Note: the PDK is modified. The flow below ran on IHP SG13G2 with a modified .lib file, in which the cells' delays, pin capacitances and power were randomly rescaled. The results are therefore not those of the original IHP SG13G2. The other PDK files (.lef, .gds, wire RC) are unchanged.

## src/rtl/imem_loader_pkg.sv

```systemverilog
// Shared constants and state encoding for the instruction-memory loader.
// The frame header byte, the padding word and the FSM states live here.
package loader_pkg;

    localparam logic [7:0]  FRAME_HDR = 8'hA5;
    localparam logic [15:0] NOP_WORD  = 16'h0000;

    typedef enum logic [3:0] {
        IDLE = 4'd0,
        HDR  = 4'd1,
        CNT  = 4'd2,
        HI   = 4'd3,
        LO   = 4'd4,
        CSUM = 4'd5,
        FILL = 4'd6,
        DONE = 4'd7,
        ERR  = 4'd8
    } state_e;

endpackage

```

## src/rtl/imem_loader_if.sv

```systemverilog
// Byte-stream handshake plus instruction-memory write port of the loader.
// The master modport is the loader's view; the slave modport is the environment's.
interface imem_loader_if #(
    parameter int ADDR_W = 4
);

    logic              in_valid;
    logic [7:0]        in_data;
    logic              in_ready;
    logic              wr_en;
    logic [ADDR_W-1:0] wr_addr;
    logic [15:0]       wr_data;

    modport master (
        input  in_valid,
        input  in_data,
        output in_ready,
        output wr_en,
        output wr_addr,
        output wr_data
    );

    modport slave (
        output in_valid,
        output in_data,
        input  in_ready,
        input  wr_en,
        input  wr_addr,
        input  wr_data
    );

endinterface

```

## src/rtl/imem_loader.sv

```systemverilog
// Receives a framed byte stream, writes 16-bit instruction words into the
// instruction memory, pads the rest with NOPs and holds the CPU until success.
module imem_loader
    import loader_pkg::*;
#(
    parameter int DEPTH  = 16,
    parameter int ADDR_W = 4
) (
    input  logic          clk,
    input  logic          reset,
    input  logic          start,
    imem_loader_if.master bus,
    output logic          cpu_hold,
    output logic          busy,
    output logic          done,
    output logic          err
);

    // Index and count are one bit wider than an address so that DEPTH fits.
    localparam logic [ADDR_W:0] ONE_W    = (ADDR_W+1)'(1);
    localparam logic [ADDR_W:0] DEPTH_W  = (ADDR_W+1)'(DEPTH);
    localparam logic [ADDR_W:0] LAST_IDX = (ADDR_W+1)'(DEPTH - 1);
    localparam logic [7:0]      DEPTH_B  = 8'(DEPTH);

    state_e            state_q, state_d;
    logic              in_ready_q, in_ready_d;
    logic              wr_en_q, wr_en_d;
    logic [ADDR_W-1:0] wr_addr_q, wr_addr_d;
    logic [15:0]       wr_data_q, wr_data_d;
    logic              cpu_hold_q, cpu_hold_d;
    logic              busy_q, busy_d;
    logic              done_q, done_d;
    logic              err_q, err_d;
    logic [ADDR_W:0]   idx_q, idx_d;
    logic [ADDR_W:0]   cnt_q, cnt_d;
    logic [7:0]        csum_q, csum_d;
    logic [7:0]        hi_q, hi_d;

    logic              xfer;
    logic [7:0]        rx;
    logic [ADDR_W:0]   idx_inc;

    assign xfer    = bus.in_valid && in_ready_q;
    assign rx      = bus.in_data;
    assign idx_inc = idx_q + ONE_W;

    always_comb begin
        state_d   = state_q;
        wr_en_d   = 1'b0;
        wr_addr_d = wr_addr_q;
        wr_data_d = wr_data_q;
        idx_d     = idx_q;
        cnt_d     = cnt_q;
        csum_d    = csum_q;
        hi_d      = hi_q;

        case (state_q)
            IDLE, DONE, ERR: begin
                if (start) begin
                    state_d = HDR;
                    idx_d   = '0;
                    csum_d  = '0;
                end
            end
            HDR: begin
                if (xfer && rx == FRAME_HDR) begin
                    state_d = CNT;
                end
            end
            CNT: begin
                if (xfer) begin
                    if (rx == 8'd0 || rx > DEPTH_B) begin
                        state_d = ERR;
                    end else begin
                        cnt_d   = rx[ADDR_W:0];
                        state_d = HI;
                    end
                end
            end
            HI: begin
                if (xfer) begin
                    hi_d    = rx;
                    csum_d  = csum_q ^ rx;
                    state_d = LO;
                end
            end
            LO: begin
                if (xfer) begin
                    csum_d    = csum_q ^ rx;
                    wr_en_d   = 1'b1;
                    wr_addr_d = idx_q[ADDR_W-1:0];
                    wr_data_d = {hi_q, rx};
                    idx_d     = idx_inc;
                    state_d   = (idx_inc < cnt_q) ? HI : CSUM;
                end
            end
            CSUM: begin
                if (xfer) begin
                    if (rx != csum_q) begin
                        state_d = ERR;
                    end else if (cnt_q < DEPTH_W) begin
                        state_d = FILL;
                    end else begin
                        state_d = DONE;
                    end
                end
            end
            FILL: begin
                wr_en_d   = 1'b1;
                wr_addr_d = idx_q[ADDR_W-1:0];
                wr_data_d = NOP_WORD;
                idx_d     = idx_inc;
                if (idx_q == LAST_IDX) begin
                    state_d = DONE;
                end
            end
            default: begin
                state_d = IDLE;
            end
        endcase

        // Status outputs are registered as a function of the state being entered.
        in_ready_d = (state_d == HDR) || (state_d == CNT) || (state_d == HI) ||
                     (state_d == LO)  || (state_d == CSUM);
        busy_d     = !((state_d == IDLE) || (state_d == DONE) || (state_d == ERR));
        done_d     = (state_d == DONE);
        err_d      = (state_d == ERR);
        cpu_hold_d = (state_d != DONE);
    end

    always_ff @(posedge clk or negedge reset) begin
        if (!reset) begin
            state_q    <= IDLE;
            in_ready_q <= 1'b0;
            wr_en_q    <= 1'b0;
            wr_addr_q  <= '0;
            wr_data_q  <= '0;
            cpu_hold_q <= 1'b1;
            busy_q     <= 1'b0;
            done_q     <= 1'b0;
            err_q      <= 1'b0;
            idx_q      <= '0;
            cnt_q      <= '0;
            csum_q     <= '0;
            hi_q       <= '0;
        end else begin
            state_q    <= state_d;
            in_ready_q <= in_ready_d;
            wr_en_q    <= wr_en_d;
            wr_addr_q  <= wr_addr_d;
            wr_data_q  <= wr_data_d;
            cpu_hold_q <= cpu_hold_d;
            busy_q     <= busy_d;
            done_q     <= done_d;
            err_q      <= err_d;
            idx_q      <= idx_d;
            cnt_q      <= cnt_d;
            csum_q     <= csum_d;
            hi_q       <= hi_d;
        end
    end

    assign bus.in_ready = in_ready_q;
    assign bus.wr_en    = wr_en_q;
    assign bus.wr_addr  = wr_addr_q;
    assign bus.wr_data  = wr_data_q;
    assign cpu_hold     = cpu_hold_q;
    assign busy         = busy_q;
    assign done         = done_q;
    assign err          = err_q;

endmodule

```

## src/flat_wrapper.sv

```systemverilog
// flat-port wrapper written by rule: the top's interface ports become plain ports
module imem_loader_flat import loader_pkg::*;
#(
    parameter int DEPTH  = 16,
    parameter int ADDR_W = 4
)
  (clk, reset, start, cpu_hold, busy, done, err, bus_in_valid, bus_in_data, bus_in_ready, bus_wr_en, bus_wr_addr, bus_wr_data);
  imem_loader_if #(.ADDR_W(ADDR_W)) bus_i ();
  input  logic clk;
  input  logic reset;
  input  logic start;
  output logic cpu_hold;
  output logic busy;
  output logic done;
  output logic err;
  input wire logic [$bits(bus_i.in_valid)-1:0] bus_in_valid;
  input wire logic [$bits(bus_i.in_data)-1:0] bus_in_data;
  output wire logic [$bits(bus_i.in_ready)-1:0] bus_in_ready;
  output wire logic [$bits(bus_i.wr_en)-1:0] bus_wr_en;
  output wire logic [$bits(bus_i.wr_addr)-1:0] bus_wr_addr;
  output wire logic [$bits(bus_i.wr_data)-1:0] bus_wr_data;
  assign bus_i.in_valid = bus_in_valid;
  assign bus_i.in_data = bus_in_data;
  assign bus_in_ready = bus_i.in_ready;
  assign bus_wr_en = bus_i.wr_en;
  assign bus_wr_addr = bus_i.wr_addr;
  assign bus_wr_data = bus_i.wr_data;
  imem_loader #(.DEPTH(DEPTH), .ADDR_W(ADDR_W)) u_core (.clk(clk), .reset(reset), .start(start), .bus(bus_i), .cpu_hold(cpu_hold), .busy(busy), .done(done), .err(err));
endmodule
```

## config.mk

```make
export PLATFORM = ihp-sg13g2
export DESIGN_NAME = imem_loader_flat
export DESIGN_NICKNAME = d
export VERILOG_FILES = /design/src/rtl/imem_loader_pkg.sv /design/src/rtl/imem_loader_if.sv /design/src/rtl/imem_loader.sv /design/src/flat_wrapper.sv
export SDC_FILE = /design/constraint.sdc
export NUM_CORES = 1
export LEC_CHECK = 0
export ABC_AREA = 1
export BUFFER_PORTS_ARGS = -buffer_cell sg13g2_buf_2
export CORE_MARGIN = 24
export CORE_UTILIZATION = 55
export DETAILED_ROUTE_END_ITERATION = 8
export LIB_FILES = /design/modified/sg13g2_stdcell_typ_1p20V_25C.lib
export PLACE_DENSITY = 0.8
export SLEW_MARGIN = 0
export SYNTH_ARGS = -nofsm -noshare
export SYNTH_HDL_FRONTEND = slang
export SYNTH_SLANG_ARGS = --single-unit
```

## constraint.sdc

```tcl
create_clock -name clk -period 2.6 [get_ports clk]
set_input_delay 0.39 -clock clk [delete_from_list [all_inputs] [get_ports clk]]
set_output_delay 0.39 -clock clk [all_outputs]
set_load 0.02 [all_outputs]
```

## ihp-sg13g2_excerpts/config.mk

```make
# Excerpt of ihp-sg13g2/config.mk
# The design's config.mk overrides what is set with ?=.
export DONT_USE_CELLS += \
sg13g2_lgcp_1 \
sg13g2_sighold \
sg13g2_slgcp_1 \
sg13g2_dfrbp_2
export IO_PLACER_V ?= Metal2
export IO_PLACER_H ?= Metal3
export CORE_MARGIN ?= 17.5
export PLACE_DENSITY ?= 0.65
export MIN_ROUTING_LAYER    ?= Metal2
export MAX_ROUTING_LAYER    ?= Metal5
```

## ihp-sg13g2_excerpts/tech.lef

```lef
# Excerpt of ihp-sg13g2/lef/sg13g2_tech.lef
LAYER Metal1
  TYPE ROUTING ;
  DIRECTION HORIZONTAL ;
  PITCH 0.42 ;
  WIDTH 0.16 ;
END Metal1
LAYER Metal2
  TYPE ROUTING ;
  DIRECTION VERTICAL ;
  PITCH 0.48 ;
  WIDTH 0.20 ;
END Metal2
LAYER Metal3
  TYPE ROUTING ;
  DIRECTION HORIZONTAL ;
  PITCH 0.42 ;
  WIDTH 0.20 ;
END Metal3
LAYER Metal4
  TYPE ROUTING ;
  DIRECTION VERTICAL ;
  PITCH 0.48 ;
  WIDTH 0.20 ;
END Metal4
LAYER Metal5
  TYPE ROUTING ;
  DIRECTION HORIZONTAL ;
  PITCH 0.42 ;
  WIDTH 0.20 ;
END Metal5
# Excerpt of ihp-sg13g2/lef/sg13g2_stdcell.lef
SITE CoreSite
  CLASS CORE ;
  SIZE 0.48 BY 3.78 ;
END CoreSite
```

## ihp-sg13g2_excerpts/setRC.tcl

```tcl
# Excerpt of ihp-sg13g2/setRC.tcl
# kohm/um and pF/um, for estimates until the routed wires are extracted.
set_layer_rc -layer Metal2 -resistance 2.53519E-03 -capacitance 1.69121E-04
set_layer_rc -layer Metal3 -resistance 1.54329E-03 -capacitance 1.82832E-04
set_layer_rc -layer Metal4 -resistance 6.31424E-04 -capacitance 1.66454E-04
set_layer_rc -layer Metal5 -resistance 6.84051E-04 -capacitance 8.57431E-05
set_wire_rc -signal -resistance 2.07259E-03 -capacitance 1.73072E-04
set_wire_rc -clock -resistance 2.48603E-03 -capacitance 1.44812E-04
```

## ihp-sg13g2_excerpts/modified/cells.lib

```liberty
/* Modified .lib (not the original IHP SG13G2 values) */
/* An excerpt, not the whole library; the values are the modified ones that the flow read. Cells:
   for some kinds of gate, the type with the most total area after synthesis (run 1). Some cells of
   the worst setup path after layout (run 1) are included. Some of that path's arcs have their delay
   table, with only the index points near the path's slews and loads. Further tables are examples,
   with their first few index points only. Other cells, attributes and tables are omitted. */
/* /design/modified/sg13g2_stdcell_typ_1p20V_25C.lib (modified) */
library (sg13g2_stdcell_typ_1p20V_25C) {
  delay_model : table_lookup;
  capacitive_load_unit (1,pf);
  leakage_power_unit : "1pW";
  time_unit : "1ns";
  voltage_unit : "1V";
  nom_voltage : 1.2;
  power_lut_template (POWER_7x7ds1) {
    variable_1 : input_transition_time;
    variable_2 : total_output_net_capacitance;
  }
  lu_table_template (TIMING_DELAY_7x7ds1) {
    variable_1 : input_net_transition;
    variable_2 : total_output_net_capacitance;
  }
  power_lut_template (passive_POWER_7x1ds1) {
    variable_1 : input_transition_time;
  }
  cell (sg13g2_a21oi_1) {
    area : 9.072;
    cell_leakage_power : 80.1339;
    pin (Y) {
      direction : "output";
      function : "!((A1*A2)+B1)";
      timing () {
        related_pin : "A1";
        timing_sense : negative_unate;
        timing_type : combinational;
        cell_rise (TIMING_DELAY_7x7ds1) {
          index_1 ("0.0186, 0.0966");
          index_2 ("0.001, 0.0234");
          values ( \
            "0.0633288, 0.241249", \
            "0.0980745, 0.285069" \
          );
        }
      }
      internal_power () {
        related_pin : "B1";
        rise_power (POWER_7x7ds1) {
          index_1 ("0.0186, 0.0966");
          index_2 ("0.001, 0.0234, 0.039");
          values ( \
            "0.00196225, 0.00235377, 0.00231765", \
            "0.00191024, 0.00213601, 0.00217803" \
          );
        }
      }
    }
    pin (A1) {
      direction : "input";
      capacitance : 0.00325503;
    }
    pin (A2) {
      direction : "input";
      capacitance : 0.00329345;
    }
    pin (B1) {
      direction : "input";
      capacitance : 0.00310855;
    }
  }
  cell (sg13g2_and2_1) {
    area : 9.072;
    cell_leakage_power : 101.831;
    pin (X) {
      direction : "output";
      function : "(A*B)";
      timing () {
        related_pin : "A";
        timing_sense : positive_unate;
        timing_type : combinational;
        cell_rise (TIMING_DELAY_7x7ds1) {
          index_1 ("0.0186, 0.0966, 0.174");
          index_2 ("0.001, 0.0234, 0.039");
          values ( \
            "0.112706, 0.229639, 0.303934", \
            "0.167428, 0.286017, 0.360182", \
            "0.203339, 0.323331, 0.397882" \
          );
        }
      }
    }
    pin (A) {
      direction : "input";
      capacitance : 0.00239001;
    }
    pin (B) {
      direction : "input";
      capacitance : 0.00238395;
    }
  }
  cell (sg13g2_buf_2) {
    area : 9.072;
    pin (X) {
      direction : "output";
      function : "A";
      timing () {
        related_pin : "A";
        timing_sense : positive_unate;
        timing_type : combinational;
        cell_fall (TIMING_DELAY_7x7ds1) {
          index_1 ("0.174, 0.3294");
          index_2 ("0.001, 0.0468, 0.078");
          values ( \
            "0.164808, 0.252834, 0.300945", \
            "0.210574, 0.305071, 0.353104" \
          );
        }
      }
    }
    pin (A) {
      direction : "input";
      capacitance : 0.00201683;
    }
  }
  cell (sg13g2_buf_8) {
    area : 23.5872;
    cell_leakage_power : 311.711;
    pin (X) {
      direction : "output";
      function : "A";
    }
    pin (A) {
      direction : "input";
      capacitance : 0.00659565;
    }
  }
  cell (sg13g2_dfrbpq_1) {
    area : 48.9888;
    cell_leakage_power : 347.151;
    pin (Q) {
      direction : "output";
      function : "IQ";
      timing () {
        related_pin : "CLK";
        timing_sense : non_unate;
        timing_type : rising_edge;
        cell_rise (TIMING_DELAY_7x7ds1) {
          index_1 ("0.0186, 0.0966");
          index_2 ("0.001, 0.0234");
          values ( \
            "0.303245, 0.429819", \
            "0.376133, 0.503822" \
          );
        }
      }
    }
    pin (CLK) {
      direction : "input";
      capacitance : 0.00232653;
      internal_power () {
        rise_power (passive_POWER_7x1ds1) {
          index_1 ("0.0186, 0.0966");
          values ( \
            "0.0175644, 0.0169502" \
          );
        }
      }
    }
    pin (D) {
      direction : "input";
      capacitance : 0.00119248;
    }
    pin (RESET_B) {
      direction : "input";
      capacitance : 0.00427279;
    }
    ff (IQ,IQN) {
      clear : "RESET_B'";
      clocked_on : "CLK";
      next_state : "D";
    }
  }
  cell (sg13g2_inv_1) {
    area : 5.4432;
    cell_leakage_power : 33.3917;
    pin (Y) {
      direction : "output";
      function : "!(A)";
    }
    pin (A) {
      direction : "input";
      capacitance : 0.0025807;
    }
  }
  cell (sg13g2_inv_4) {
    area : 10.8864;
    pin (Y) {
      direction : "output";
      function : "!(A)";
      timing () {
        related_pin : "A";
        timing_sense : negative_unate;
        timing_type : combinational;
        cell_rise (TIMING_DELAY_7x7ds1) {
          index_1 ("0.0186, 0.0966, 0.174");
          index_2 ("0.001, 0.0936, 0.156");
          values ( \
            "0.0304122, 0.153625, 0.232625", \
            "0.0565401, 0.23082, 0.312876", \
            "0.069107, 0.291819, 0.383738" \
          );
        }
      }
    }
    pin (A) {
      direction : "input";
      capacitance : 0.010099;
    }
  }
  cell (sg13g2_mux2_1) {
    area : 18.144;
    cell_leakage_power : 128.096;
    pin (X) {
      direction : "output";
      function : "(!S*A0)+(S*A1)";
      timing () {
        related_pin : "A0";
        timing_sense : positive_unate;
        timing_type : combinational;
        cell_rise (TIMING_DELAY_7x7ds1) {
          index_1 ("0.0186, 0.0966");
          index_2 ("0.001, 0.0234");
          values ( \
            "0.0816506, 0.154637", \
            "0.118354, 0.191684" \
          );
        }
      }
    }
    pin (A0) {
      direction : "input";
      capacitance : 0.00216883;
    }
    pin (A1) {
      direction : "input";
      capacitance : 0.00225;
    }
    pin (S) {
      direction : "input";
      capacitance : 0.00393924;
    }
  }
  cell (sg13g2_nand2_1) {
    area : 7.2576;
    cell_leakage_power : 56.8719;
    pin (Y) {
      direction : "output";
      function : "!(A*B)";
    }
    pin (A) {
      direction : "input";
      capacitance : 0.00222217;
    }
    pin (B) {
      direction : "input";
      capacitance : 0.00229315;
    }
  }
  cell (sg13g2_nand4_1) {
    area : 10.8864;
    pin (Y) {
      direction : "output";
      function : "!(A*B*C*D)";
      timing () {
        related_pin : "A";
        timing_sense : negative_unate;
        timing_type : combinational;
        cell_fall (TIMING_DELAY_7x7ds1) {
          index_1 ("0.3294, 0.6408");
          index_2 ("0.001, 0.0234");
          values ( \
            "0.253569, 0.718392", \
            "0.330042, 0.907565" \
          );
        }
      }
    }
    pin (A) {
      direction : "input";
      capacitance : 0.00221069;
    }
    pin (B) {
      direction : "input";
      capacitance : 0.00231796;
    }
    pin (C) {
      direction : "input";
      capacitance : 0.00233238;
    }
    pin (D) {
      direction : "input";
      capacitance : 0.00230949;
    }
  }
  cell (sg13g2_nor2_1) {
    area : 7.2576;
    cell_leakage_power : 49.7541;
    pin (Y) {
      direction : "output";
      function : "!(A+B)";
      internal_power () {
        related_pin : "B";
        rise_power (POWER_7x7ds1) {
          index_1 ("0.0186, 0.0966, 0.174");
          index_2 ("0.001, 0.0234, 0.039");
          values ( \
            "0.00287702, 0.00341514, 0.00341837", \
            "0.00276958, 0.0030889, 0.00313465", \
            "0.00296805, 0.00306041, 0.00308493" \
          );
        }
      }
    }
    pin (A) {
      direction : "input";
      capacitance : 0.00346638;
    }
    pin (B) {
      direction : "input";
      capacitance : 0.00332773;
    }
  }
  cell (sg13g2_nor3_2) {
    area : 16.3296;
    pin (Y) {
      direction : "output";
      function : "!(A+B+C)";
      timing () {
        related_pin : "A";
        timing_sense : negative_unate;
        timing_type : combinational;
        cell_fall (TIMING_DELAY_7x7ds1) {
          index_1 ("0.0186, 0.0966, 0.174");
          index_2 ("0.001, 0.0468, 0.078");
          values ( \
            "0.0430869, 0.132963, 0.190463", \
            "0.0928461, 0.210366, 0.271389", \
            "0.121943, 0.270467, 0.340882" \
          );
        }
      }
    }
    pin (A) {
      direction : "input";
      capacitance : 0.00656605;
    }
    pin (B) {
      direction : "input";
      capacitance : 0.00655705;
    }
    pin (C) {
      direction : "input";
      capacitance : 0.00635191;
    }
  }
  cell (sg13g2_o21ai_1) {
    area : 9.072;
    cell_leakage_power : 86.1152;
    pin (Y) {
      direction : "output";
      function : "!((A1+A2)*B1)";
      timing () {
        related_pin : "A1";
        timing_sense : negative_unate;
        timing_type : combinational;
        cell_rise (TIMING_DELAY_7x7ds1) {
          index_1 ("0.0186, 0.0966, 0.174");
          index_2 ("0.001, 0.0234, 0.039");
          values ( \
            "0.126999, 0.424891, 0.62887", \
            "0.181162, 0.486461, 0.690977", \
            "0.21638, 0.539153, 0.744418" \
          );
        }
      }
    }
    pin (A1) {
      direction : "input";
      capacitance : 0.00360756;
    }
    pin (A2) {
      direction : "input";
      capacitance : 0.00357444;
    }
    pin (B1) {
      direction : "input";
      capacitance : 0.0034343;
    }
  }
  cell (sg13g2_or2_1) {
    area : 9.072;
    cell_leakage_power : 58.5964;
    pin (X) {
      direction : "output";
      function : "(A+B)";
      timing () {
        related_pin : "A";
        timing_sense : positive_unate;
        timing_type : combinational;
        cell_rise (TIMING_DELAY_7x7ds1) {
          index_1 ("0.0186, 0.0966, 0.174");
          index_2 ("0.001, 0.0234");
          values ( \
            "0.065949, 0.143139", \
            "0.109431, 0.187233", \
            "0.137471, 0.216291" \
          );
        }
      }
    }
    pin (A) {
      direction : "input";
      capacitance : 0.00234531;
    }
    pin (B) {
      direction : "input";
      capacitance : 0.00218226;
    }
  }
  cell (sg13g2_xnor2_1) {
    area : 14.5152;
    cell_leakage_power : 103.227;
    pin (Y) {
      direction : "output";
      function : "!(A^B)";
      timing () {
        related_pin : "A";
        timing_sense : non_unate;
        timing_type : combinational;
        cell_rise (TIMING_DELAY_7x7ds1) {
          index_1 ("0.0186, 0.0966, 0.174");
          index_2 ("0.001, 0.0234, 0.039");
          values ( \
            "0.0582038, 0.199464, 0.295691", \
            "0.0876734, 0.233884, 0.330501", \
            "0.105981, 0.263613, 0.361064" \
          );
        }
      }
    }
    pin (A) {
      direction : "input";
      capacitance : 0.00579044;
    }
    pin (B) {
      direction : "input";
      capacitance : 0.00524096;
    }
  }
}
```

Results with the modified .lib:
# == Word-level counts from Yosys, hierarchy flattened ==
# Index checks and enable logic that the tools add are counted.
# totals
ff_bits,56
n_memories,0
rom_bits,0
ram_bits,0
latch_bits,0
wordCells,88
out_inout_bits,26
inputBits,12
# op_classes
mux,24
n_shift,0
multipliers,0
n_reduce_logical,23
n_lt_le_gt_ge,3
n_eq_ne,22
div_mod_pow,0
n_addsub,1
bitwise_logic,2
# op_table
op,count
$mux 4,10
$pmux 16 s2,1
$eq 4x3->1 const B,7
$pmux 4 s7,1
$eq 4x2->1 const B,4
$mux 16,1
$mux 8,2
$pmux 8 s2,1
$pmux 5 s3,1
$mux 5,2
$reduce_and 3->1,3
$eq 4x1->1 const B,2
$eq 4x4->1 const B,2
$eq 8x8->1 const B,1
$gt 8x5->1 const B,1
$logic_not 4->1,2
$logic_not 8->1,1
$ne 8x8->1,1
$pmux 4 s2,1
$xor 8x8->8,1
$logic_or 1x1->1,7
$add 5x1->5 const B,1
$eq 5x4->1 const B,1
$lt 5x5->1,1
other kinds (15),20

# == Longest topological paths before layout ==
# Gate-level depths: netlist (run 1).
# logic_depth
ltp_word,10
ltp_mapped,12
ltp_nobuf,11

# == Least setup slack after synthesis (run 1) ==
# OpenSTA, ideal clock, no wires.
# synth_timing
path_kind,flip-flop to flip-flop
from,"register, netlist name u_core.err"
to,register u_core.csum_q[0]
arrival_ns,2.007
setup_time_ns,0.292
period_less_slack_ns,2.299
n_path_buf,0
slack_ns,0.301
path_stages_with_launch,10
cell_sequence,dfrbpq_1 -> nor2_1 -> inv_1 -> nor2_1 -> nand2_1 -> inv_2 -> nor2_2 -> nor2b_2 -> nand2_1 -> o21ai_1
# synth_rtl
element,line,rtl
end signal: assignment,imem_loader.sv:158,csum_q <= csum_d;
end: declaration,imem_loader.sv:36,"logic [7:0] csum_q, csum_d;"

# == Worst setup path in the final report (run 1) ==
# layout_timing
from,register u_core.state_q[1]
to,"register u_core.in_ready_q, in the netlist u_core.bus.in_ready"
# layout_between
elab_chain_len,8
# layout_lines
element,line,rtl
start: declaration,imem_loader.sv:25,"state_e state_q, state_d;"
start signal: assignment,imem_loader.sv:147,state_q <= state_d;
"$eq 4x3->1, or another cell as far along",imem_loader.sv:57,case (state_q)
$reduce_or 3->1,imem_loader.sv:57,
$pmux 4 s7 *,imem_loader.sv:57,
via u_core.state_d[0],imem_loader.sv:25,
$eq 4x1->1 or $eq 4x2->1 (tied branches),imem_loader.sv:123,in_ready_d = (state_d == HDR) || (state_d == CNT) || (state_d == HI) ||
$logic_or 1x1->1 (3 in series),imem_loader.sv:123,
$logic_or 1x1->1 *,imem_loader.sv:124,(state_d == LO) || (state_d == CSUM);
via u_core.in_ready_d,imem_loader.sv:26,"logic in_ready_q, in_ready_d;"
end signal: assignment,imem_loader.sv:148,in_ready_q <= in_ready_d;
end: declaration,imem_loader.sv:26,
# The timed path passes the listed nets; every way through them passes the cells marked *.
# A chain may end at the register's enable or synchronous reset.

# == The excerpt's cells in the synthesized netlist (run 1) ==
# synth_cells_by_type
lib_cell,count,total_area_um2
dfrbpq_1,55,2694.4
a21oi_1,32,290.3
nor2_1,39,283.0
nand2_1,26,188.7
inv_1,31,168.7
xnor2_1,10,145.2
o21ai_1,13,117.9
nor3_2,3,49.0
buf_8,2,47.2
inv_4,2,21.8
nand4_1,2,21.8
mux2_1,1,18.1
or2_1,2,18.1
and2_1,1,9.1
other types (15),68,714.8
total,287,4788.2

# == Slew, load and delay along the final worst setup path (run 1) ==
# With extracted wires. A load is pins plus wire; the timer also models wire resistance, so a delay can differ from the table's value at that load.
# layout_path_start
path_kind,flip-flop to flip-flop
launch_clock_arrival_ns,0.3034
# layout_path_arcs
lib_cell,pins,edge_in_out,wire_delay_in_ns,input_slew_ns,load_cap_pF,cell_delay_ns,out_arrival_ns
dfrbpq_1,CLK to Q,rise to rise,0.0000,0.0604,0.0208,0.4543,0.7577
inv_1,A to Y,rise to fall,0.0002,0.1775,0.0188,0.2402,0.9980
nor3_1,B to Y,fall to rise,0.0001,0.1721,0.0142,0.3895,1.3876
nand4_1,A to Y,rise to fall,0.0002,0.3649,0.0063,0.3756,1.7633
buf_2,A to X,fall to fall,0.0001,0.3016,0.0185,0.2379,2.0013
inv_4,A to Y,fall to rise,0.0003,0.0670,0.0365,0.1057,2.1073
nor2_2,B to Y,rise to fall,0.0003,0.0930,0.0165,0.1157,2.2234
nand2_2,A to Y,fall to rise,0.0002,0.0792,0.0093,0.0994,2.3230
nor3_2,A to Y,rise to fall,0.0000,0.1241,0.0094,0.1268,2.4499
a21oi_1,A1 to Y,fall to rise,0.0001,0.0927,0.0044,0.1242,2.5742
# layout_path_end
arrival_ns,2.5743
required_time_ns,2.6448
slack_ns,0.0705

Results with the modified .lib:
==> metrics.cfg, run 1 <==
[timing]
finClkSkew_ps=9.16
max_slew_margin_pct=85.3
period_needed_ps=2530
timing.fmax_mhz=395
finalSetupViolCount=0
hold_viol_final=0
hold_slack_ps=395
tightest_slew_ps=369
drv_fanout=0
fin_crit_sh_pct=97.3
setup_ws_ps=70.5
drv_slew=0

[placed_design]
postPlaceCellArea_um2=5210
hpwl_mm=6.68
port_buffers=37
dpl_worst_slack_ps=41.4
gp_congestion=0.487
dp_cells=342

[yosys]
netlist_top_cells_count=55 x dfrbpq_1, 39 x nor2_1, 32 x a21oi_1
synth.most_common_cell=dfrbpq_1
yosys.area.top_type=dfrbpq_1
ys.flop_type=dfrbpq_1
synth_nets=299
yosysWarnings=1
synth-seq-area-share_pct=56.3
synthCells=287
synthTopCellsByArea=dfrbpq_1 56%, a21oi_1 6.1%, nor2_1 5.9%
synth_cell_types=29
synth_top_area_share_pct=56.3
synth_area_um2=4790
synth_seq_cells=55
avgSynthCellArea_um2=16.7

[floorplanning]
die_x_um=141
die_h_um=141
taps=0
num_io_pins=38
coreArea_um2=8450
die_area_um2=20000
rows=24
initial_utilization_pct=56.7

[global_route]
antenna_found_initial=0
grt_pass1_vias=2148
grt_use_metal2_pct=15.4
overflow=0
grt_max_degree=9
gr-usage-all-layers_pct=5.88
use_metal4_pct=0
grt_pass1_wl_mm=13.2
metal3_usage_pct=8.84
gr-max-usage-layer=Metal2

[detailed_routing]
dr.pass1.iters=4
drt_iter0_drc=150
routedWlPerCell_um=23.4
wl_mm=8.43
via_per_inst=5.88
postRouteAntennaNets=0
drc=0
num_vias=2118

[critical_path]
worstPathRequired_ps=2640
worstSetupEndpointType=flop
path_cells=inv_1 -> nor3_1 -> nand4_1 -> buf_2 -> inv_4 -> nor2_2 -> nand2_2 -> nor3_2 -> a21oi_1
critPathSlowestCell=dfrbpq_1
start_kind=flop
cpPeakStageDelay_ps=450
crit_arrival_ps=2570
crit_path_max_fanout=7
worstSetupPathType=reg2reg

[outcome]
status=complete, no violations

[final_layout]
fillers=425
drive_above_1_share_pct=21.1
areaGrowthSynthToFinish_pct=14.1
final_cells=360
nets=373
n_antenna_cell=0
design_area_um2=5460

[power_and_ir_drop]
p_leak_nw=118
p_int_mw=2.71
p_per_area_nw_per_um2=582
pwr-share-seq_pct=73.8
total_power_mw=3.18
ir_worst_vdd_v=0.00498
netSwitchingFraction_pct=14.7
p_sw_mw=0.466
pwr-share-comb_pct=15.5
p_clk_share_pct=10.8

[clock_network]
cts_max_level=3
clk_latency_ps=310
cts_root_buffer=buf_4
cts.sinks=55
cts_tree=built
cts_buffer_depth=2
cts_buffers=9
clk_pin_slew_ps=70
cts_hold_buf=0

[run]
cap_violations=0

[worst_hold_path]
hold_class=in2reg

-- what timing repair did --
action	in CTS	in global routing
endpoints found under the setup margin	0	23
setup buffers	0	8
resized for setup	0	10
-- path summary, 6_finish.rpt --
| check | slack, ps | start | cells after the start | end |
|---|---|---|---|---|
| max | 70 | u_core.state_q[1] | 9 | u_core.bus.in_ready |
| min | 400 | bus_in_data[6] | 2 | u_core.hi_q[6] |
| max reg2reg | 70 | u_core.state_q[1] | 9 | u_core.bus.in_ready |
| min reg2reg | 550 | u_core.hi_q[6] | 1 | u_core.hi_q[6] |
| max in group asynchronous | 1450 | reset | 3 | u_core.bus.wr_en |
| min in group asynchronous | 420 | reset | 1 | u_core.bus.wr_data[7] |
-- cell usage in the layout (no fill, tap or decap), types with 9 or more instances in the layout --
cell,n
a21o_1,17
a21oi_1,31
buf_1,30
buf_2,40
buf_4,9
dfrbpq_1,54
inv_1,32
nand2_1,23
nand3_1,9
nor2_1,39
nor2b_1,12
o21ai_1,13
xnor2_1,10
-- registers in the layout, summed over array words and instances, names as in the netlist --
register	cells
u_core.bus.wr_data	16
u_core.csum_q	8
u_core.hi_q	8
u_core.cnt_q	5
u_core.idx_q	5
u_core.bus.wr_addr	4
u_core.state_q	3
u_core.bus.in_ready	1
u_core.bus.wr_en	1
u_core.busy	1
u_core.cpu_hold	1
u_core.done	1
u_core.err	1
-- kinds of logic (layout without fill, tap and decap cells) --
family / Yosys count / in the layout / share of synthesized area [%]
flops: 55 / 55 / 56.3
buf+inv: 43 / 116 / 6.33
mux: 1 / 1 / 0.379
xor+xnor: 13 / 13 / 3.94
compound gates: 64 / 64 / 13.6
simple gates: 111 / 111 / 19.5
-- worst max-delay path, delay by kind of cell (launching register included) --
family                 cells  cell delay, ps
and+or+nand+nor            5            1120
buffers and inverters      3             590
DFF                        1             450
AOI/OAI and AO/OA          1             120
-- power by group through the flow --
stage,Combinational [mW],Sequential (mW),Clock [mW]
floorplan,0.279,2.41,0
global placement,0.468,2.37,0
detailed placement,0.482,2.38,0
CTS,0.484,2.34,0.350
global route,0.540,2.36,0.381
finish,0.491,2.34,0.342
-- area by class of cell --
class / instances / area (um2) / share of cell area, %
sequential: 55 / 2700 / 49.4
multi-input combinational: 189 / 1840 / 33.6
timing repair buffer: 70 / 581 / 10.6
inverter: 36 / 212 / 3.89
clock buffer: 9 / 131 / 2.39
clock inverter: 1 / 5.44 / 0.0997
-- layer usage --
layer,share of wire [%],routed length (um),vias up
Metal5,0.31,26,-
Metal4,4.3,364,2
Metal3,42,3560,58
Metal2,53,4470,942
Metal1,-,-,1116
-- metrics by stage --
step	TNS (ps)	utilization, %
2_1_floorplan	0	-
3_3_place_gp	0	61.7
3_5_place_dp	0	61.7
4_1_cts	0	63.3
5_1_grt	-309	64.6
6_report	0	64.6
No activity file was read; power rests on OpenSTA's default activity.
==> run 2, diff against run 1 <==
--- a/config.mk
+++ b/config.mk
@@ -5,7 +5,7 @@
 export SDC_FILE = /design/constraint.sdc
 export NUM_CORES = 1
 export LEC_CHECK = 0
-export ABC_AREA = 1
+export ABC_AREA = 0
 export BUFFER_PORTS_ARGS = -buffer_cell sg13g2_buf_2
 export CORE_MARGIN = 24
 export CORE_UTILIZATION = 55
Results with the modified .lib:
==> run 2 against run 1 <==
  * Total power decreased by 15%
  * Clock skew is 3.4 ps lower
  * Utilization up 0.15 points
  * Largest cell class unchanged
  * Hold slack got worse by 20 ps
  * Design area grew 2.3%
  * Synthesized cell count unchanged
  * Register-to-register slack improved by 130 ps
  * Clock power is 1% higher
  * Critical endpoint is now u_core.bus.wr_addr[0]
  * Worst setup slack gained 130 ps
  * Global-route usage grew 0.20 points
  * Non-clock buffer count increased by 12
==> metrics.cfg, run 2 <==
[yosys]
synth.most_common_cell=dfrbpq_1
yosysWarnings=1
synth_top_area_share_pct=53.9
synth_nets=299
synth-seq-area-share_pct=53.9
netlist_top_cells_count=55 x dfrbpq_1, 35 x o21ai_1, 24 x inv_1
synth_seq_cells=55
synth_cell_types=32
synthCells=287
synthTopCellsByArea=dfrbpq_1 54%, o21ai_1 6.4%, mux2_1 5.8%
avgSynthCellArea_um2=17.4
ys.flop_type=dfrbpq_1
yosys.area.top_type=dfrbpq_1
synth_area_um2=5000

[critical_path]
worstSetupEndpointType=flop
worstPathRequired_ps=2620
start_kind=flop
reg2reg_depth=9
worstSetupPathType=reg2reg
timing.rr.start=u_core.err
crit_path_max_fanout=8
crit_arrival_ps=2430
r2r-end=u_core.bus.wr_addr[0]
rrSetupSlack_ps=200

[outcome]
status=complete, no violations

[global_route]
antenna_found_initial=0
gr-usage-all-layers_pct=6.08
overflow=0
grt_max_degree=9
grt_pass1_wl_mm=13.9
grt_pass1_vias=2316

[detailed_routing]
dr.pass1.iters=4
routedWlPerCell_um=25.0
wl_mm=8.89
num_vias=2258
drc=0
via_per_inst=6.36
postRouteAntennaNets=0
drt_iter0_drc=128

[worst_hold_path]
holdCritStartpoint=bus_in_data[0]
hold_path_depth=2
min_to=u_core.hi_q[0]
hold_class=in2reg

[final_layout]
multi_input_area_um2=1950
final_common_cell=dfrbpq_1
areaGrowthSynthToFinish_pct=11.8
n_antenna_cell=0
final-seq-area_um2=2690
drive_above_1_share_pct=16.6
final_cell_mix=55 x dfrbpq_1, 41 x buf_2, 41 x buf_1
design_area_um2=5590
fillers=442
largest_reg_flops=16
nets=368

[floorplanning]
die_area_um2=20500
coreArea_um2=8620
num_io_pins=38
die_h_um=143
die_x_um=143
taps=0
rows=24
initial_utilization_pct=57.9

[power_and_ir_drop]
p_per_area_nw_per_um2=485
ir_worst_vdd_v=0.00325
p_leak_nw=119

[timing]
finalSetupViolCount=0
hold_slack_ps=375
tightest_slew_ps=575
drv_slew=0
setup_tns_ps=0
fin_crit_sh_pct=92.4
hold_viol_final=0
drv_fanout=0
finClkSkew_ps=5.79
timing.fmax_mhz=416
max_slew_margin_pct=77.1
period_needed_ps=2400

[clock_network]
cts_buffer_depth=2
clk_pin_slew_ps=70
cts_root_buffer=buf_4
cts_buffers=9
cts.sinks=55
cts_max_level=3
cts_tree=built
clk_latency_ps=310

[placed_design]
postPlaceCellArea_um2=5400
port_buffers=37
hpwl_mm=6.89
gp_congestion=0.480

[run]
cap_violations=0

run 2: changes by cell type in the layout (fill, tap and decap cells not counted), sizes merged, moves of 15 or more:
| cell | delta |
|---|---|
| a21oi | -27 |
| o21ai | +22 |
| nand2 | -20 |
| a22oi | +16 |
| nor2 | -26 |
| mux2 | +15 |
| nand2b | +15 |
run 2: cell type report:
cell class                      count  share of cell area [%]
Inverter                           24                    2.37
Multi-Input combinational cell    184                    35.0
Sequential cell                    55                    48.2
Clock inverter                      1                  0.0974
Timing Repair Buffer               82                    12.0
Clock buffer                        9                    2.34
run 2: logic make-up (layout without fill, tap and decap cells):
logic type                after synthesis  after routing  synth area share (%)
xor gates and xnor gates                7              7                  2.03
and+or+nand+nor                        93             93                  17.1
AOI/OAI and AO/OA                      68             68                  13.9
buffers and inverters                  48            116                  7.27
DFF                                    55             55                  53.9
muxes                                  16             16                  5.81
run 2: report_power, final:
| part | switching [mW] | internal, mW |
|---|---|---|
| registers | 0.0452 | 2.05 |
| logic | 0.135 | 0.137 |
| clock network | 0.153 | 0.193 |
run 2: through the flow:
stage / power, mW / instances / utilization, % / setup WS [ps]
floorplan: 2.29 / 287 / - / 137
global placement: 2.39 / 341 / 62.6 / 181
detailed placement: 2.40 / 341 / 62.6 / 40.3
CTS: 2.72 / 351 / 64.2 / 98.1
global route: 2.78 / 355 / 64.8 / -7.28
finish: 2.71 / 355 / 64.8 / 197
run 2: critical path, stage by stage, from the launching register on:
cell and delay (ps):
dfrbpq_1 370, nand2b_2 230, buf_2 160, nor2_1 90, o21ai_1 220, buf_1 290, buf_1 190, buf_1 260
nand2_1 190, o21ai_1 110
run 2: routing by layer:
metal   wire (um)  GRT usage [%]  up-vias  part of all wire (%)
Metal5         21              0        -                  0.24
Metal4        307          0.137        4                   3.5
Metal3       3930           9.61       68                    44
Metal2       4640           15.2     1023                    52
Metal1          -              -     1163                     -
run 2: worst max path at each step:
stage,start,end
6_report,u_core.err,u_core.bus.wr_addr[0]
5_1_grt,u_core.err,u_core.bus.wr_addr[0]
4_1_cts,u_core.err,u_core.csum_q[7]
3_5_place_dp,bus_in_data[6],u_core.busy
3_3_place_gp,bus_in_data[5],u_core.busy
2_1_floorplan,u_core.err,u_core.csum_q[0]
run 2: timing repair:
action | in CTS | in global routing
hold buffers | 0 | 0
gates resized for setup | 0 | 4
setup endpoints to repair | 0 | 11
setup buffers | 0 | 4
==> run 3, diff against run 2 <==
--- a/config.mk
+++ b/config.mk
@@ -6,7 +6,7 @@
 export NUM_CORES = 1
 export LEC_CHECK = 0
 export ABC_AREA = 0
-export BUFFER_PORTS_ARGS = -buffer_cell sg13g2_buf_2
+export BUFFER_PORTS_ARGS = -buffer_cell sg13g2_buf_1
 export CORE_MARGIN = 24
 export CORE_UTILIZATION = 55
 export DETAILED_ROUTE_END_ITERATION = 8
==> constraint.sdc (replaced) <==
create_clock -name clk -period 2.7 [get_ports clk]
set_input_delay 0.405 -clock clk [delete_from_list [all_inputs] [get_ports clk]]
set_output_delay 0.405 -clock clk [all_outputs]
set_load 0.02 [all_outputs]
Results with the modified .lib:
==> run 3 against run 2 <==
  * Flip-flop and latch count did not move
  * Register-to-register slack improved by 110 ps
  * Worst setup slack improved by 110 ps
  * Critical path type unchanged
  * Clock power fell by 5%
  * First-iteration DRC count rose by 20%
  * Die area did not move
  * Design area fell by 1.7%
  * Clock skew rose by 1.1 ps
  * Global-route usage rose by 0.10 points
  * Clock-buffer cell count did not move
  * Critical path depth fell by 3
==> metrics.cfg, run 3 (same netlist as run 2, synthesis figures left out) <==
[floorplanning]
die_h_um=143
num_io_pins=38
initial_utilization_pct=57.9
die_area_um2=20500
coreArea_um2=8620
taps=0
rows=24
die_x_um=143

[final_layout]
nets=366
final_common_cell=buf_1
n_antenna_cell=0
design_area_um2=5490
largest_reg_flops=16
areaGrowthSynthToFinish_pct=9.92
drive_above_1_share_pct=5.67
fillers=438
final_cell_mix=75 x buf_1, 55 x dfrbpq_1, 35 x o21ai_1

[clock_network]
cts_hold_buf=0
clk_pin_slew_ps=60
cts_buffer_depth=2
cts.sinks=55
clk_latency_ps=320
cts_tree=built
cts_root_buffer=buf_4
cts_buffers=9
cts_max_level=3

[placed_design]
postPlaceCellArea_um2=5350
dpl_worst_slack_ps=176
port_buffers=37
gp_congestion=0.481
hpwl_mm=6.95

[timing]
timing.fmax_mhz=418
setup_tns_ps=0
fin_crit_sh_pct=88.7
drv_fanout=0
finClkSkew_ps=6.86
drv_slew=0
hold_viol_final=0
max_slew_margin_pct=82.2
tightest_slew_ps=447
period_needed_ps=2390
setup_ws_ps=306
rsz0062_at_grt=false
finalSetupViolCount=0

[global_route]
gr-usage-all-layers_pct=6.18
grt_pass1_vias=2264
antenna_found_initial=0
grt_pass1_wl_mm=14.1
overflow=0
grt_max_degree=9

[critical_path]
worstPathRequired_ps=2700
worstSetupEndpointType=flop
start_kind=flop
worstSetupPathType=reg2reg
crit_path_max_fanout=8
crit_arrival_ps=2400

[run]
cap_violations=0

[detailed_routing]
drc=0
via_per_inst=6.34
routedWlPerCell_um=24.9
drt_iter0_drc=154
num_vias=2237
postRouteAntennaNets=0
wl_mm=8.79
dr.pass1.iters=5

[outcome]
status=complete, no violations

[power_and_ir_drop]
p_leak_nw=123
ir_worst_vdd_v=0.00412
p_per_area_nw_per_um2=471

[worst_hold_path]
hold_class=in2reg

## run 3: final timing paths
check                                            from                     end  slack, ps  depth (start not counted)
worst max-delay path                u_core.state_q[0]        u_core.csum_q[0]        310                          6
worst min-delay path                   bus_in_data[0]          u_core.hi_q[0]        430                          2
worst max register to register      u_core.state_q[0]        u_core.csum_q[0]        310                          6
worst min register to register  u_core.bus.wr_addr[2]   u_core.bus.wr_addr[2]        540                          1
max in group asynchronous                       reset   u_core.bus.wr_data[3]       1470                          3
min in group asynchronous                       reset  u_core.bus.wr_data[14]        590                          1
## run 3: power by group
part | total (mW) | switching [mW] | internal [mW]
Sequential | 2.01 | 0.0408 | 1.97
Combinational | 0.245 | 0.132 | 0.112
Clock | 0.329 | 0.143 | 0.185
Total | 2.59 | 0.317 | 2.27
## run 3: what timing repair did
item | 4_1_cts | 5_1_grt
resized for setup | 0 | 1
endpoints found under the hold margin | 0 | 0
endpoints found under the setup margin | 0 | 6
setup buffers | 0 | 0
## run 3: critical path, stage by stage (launching register included)
cell	delay, ps
dfrbpq_1	470
buf_1	230
nor3_1	130
o21ai_1	410
and2_2	470
o21ai_1	230
o21ai_1	140
## run 3: through the flow
| stage | total power, mW | utilization [%] | std cells | hold slack (ps) |
|---|---|---|---|---|
| after floorplan | 2.20 | - | 287 | 499 |
| after global placement | 2.29 | 62.1 | 343 | 505 |
| after detailed placement | 2.30 | 62.1 | 343 | 510 |
| after CTS | 2.60 | 63.7 | 353 | 404 |
| after global routing | 2.66 | 63.7 | 353 | 411 |
| final | 2.59 | 63.7 | 353 | 428 |
## run 3: per-layer routing
metal | global-route usage [%] | up-vias | routed length (um)
Metal4 | 0.206 | 0 | 515
Metal2 | 15.9 | 1002 | 4440
Metal5 | 0 | - | 0
Metal3 | 9.38 | 72 | 3840
Metal1 | - | 1163 | -
## run 3: area by class of cell
cell class                      instances  area [um2]  share of cell area, %
Clock inverter                          1        5.44                 0.0991
Clock buffer                            9         131                   2.38
Multi-Input combinational cell        184        1940                   35.3
Timing Repair Buffer                   80         590                   10.7
Sequential cell                        55        2690                   49.1
Inverter                               24         131                   2.38
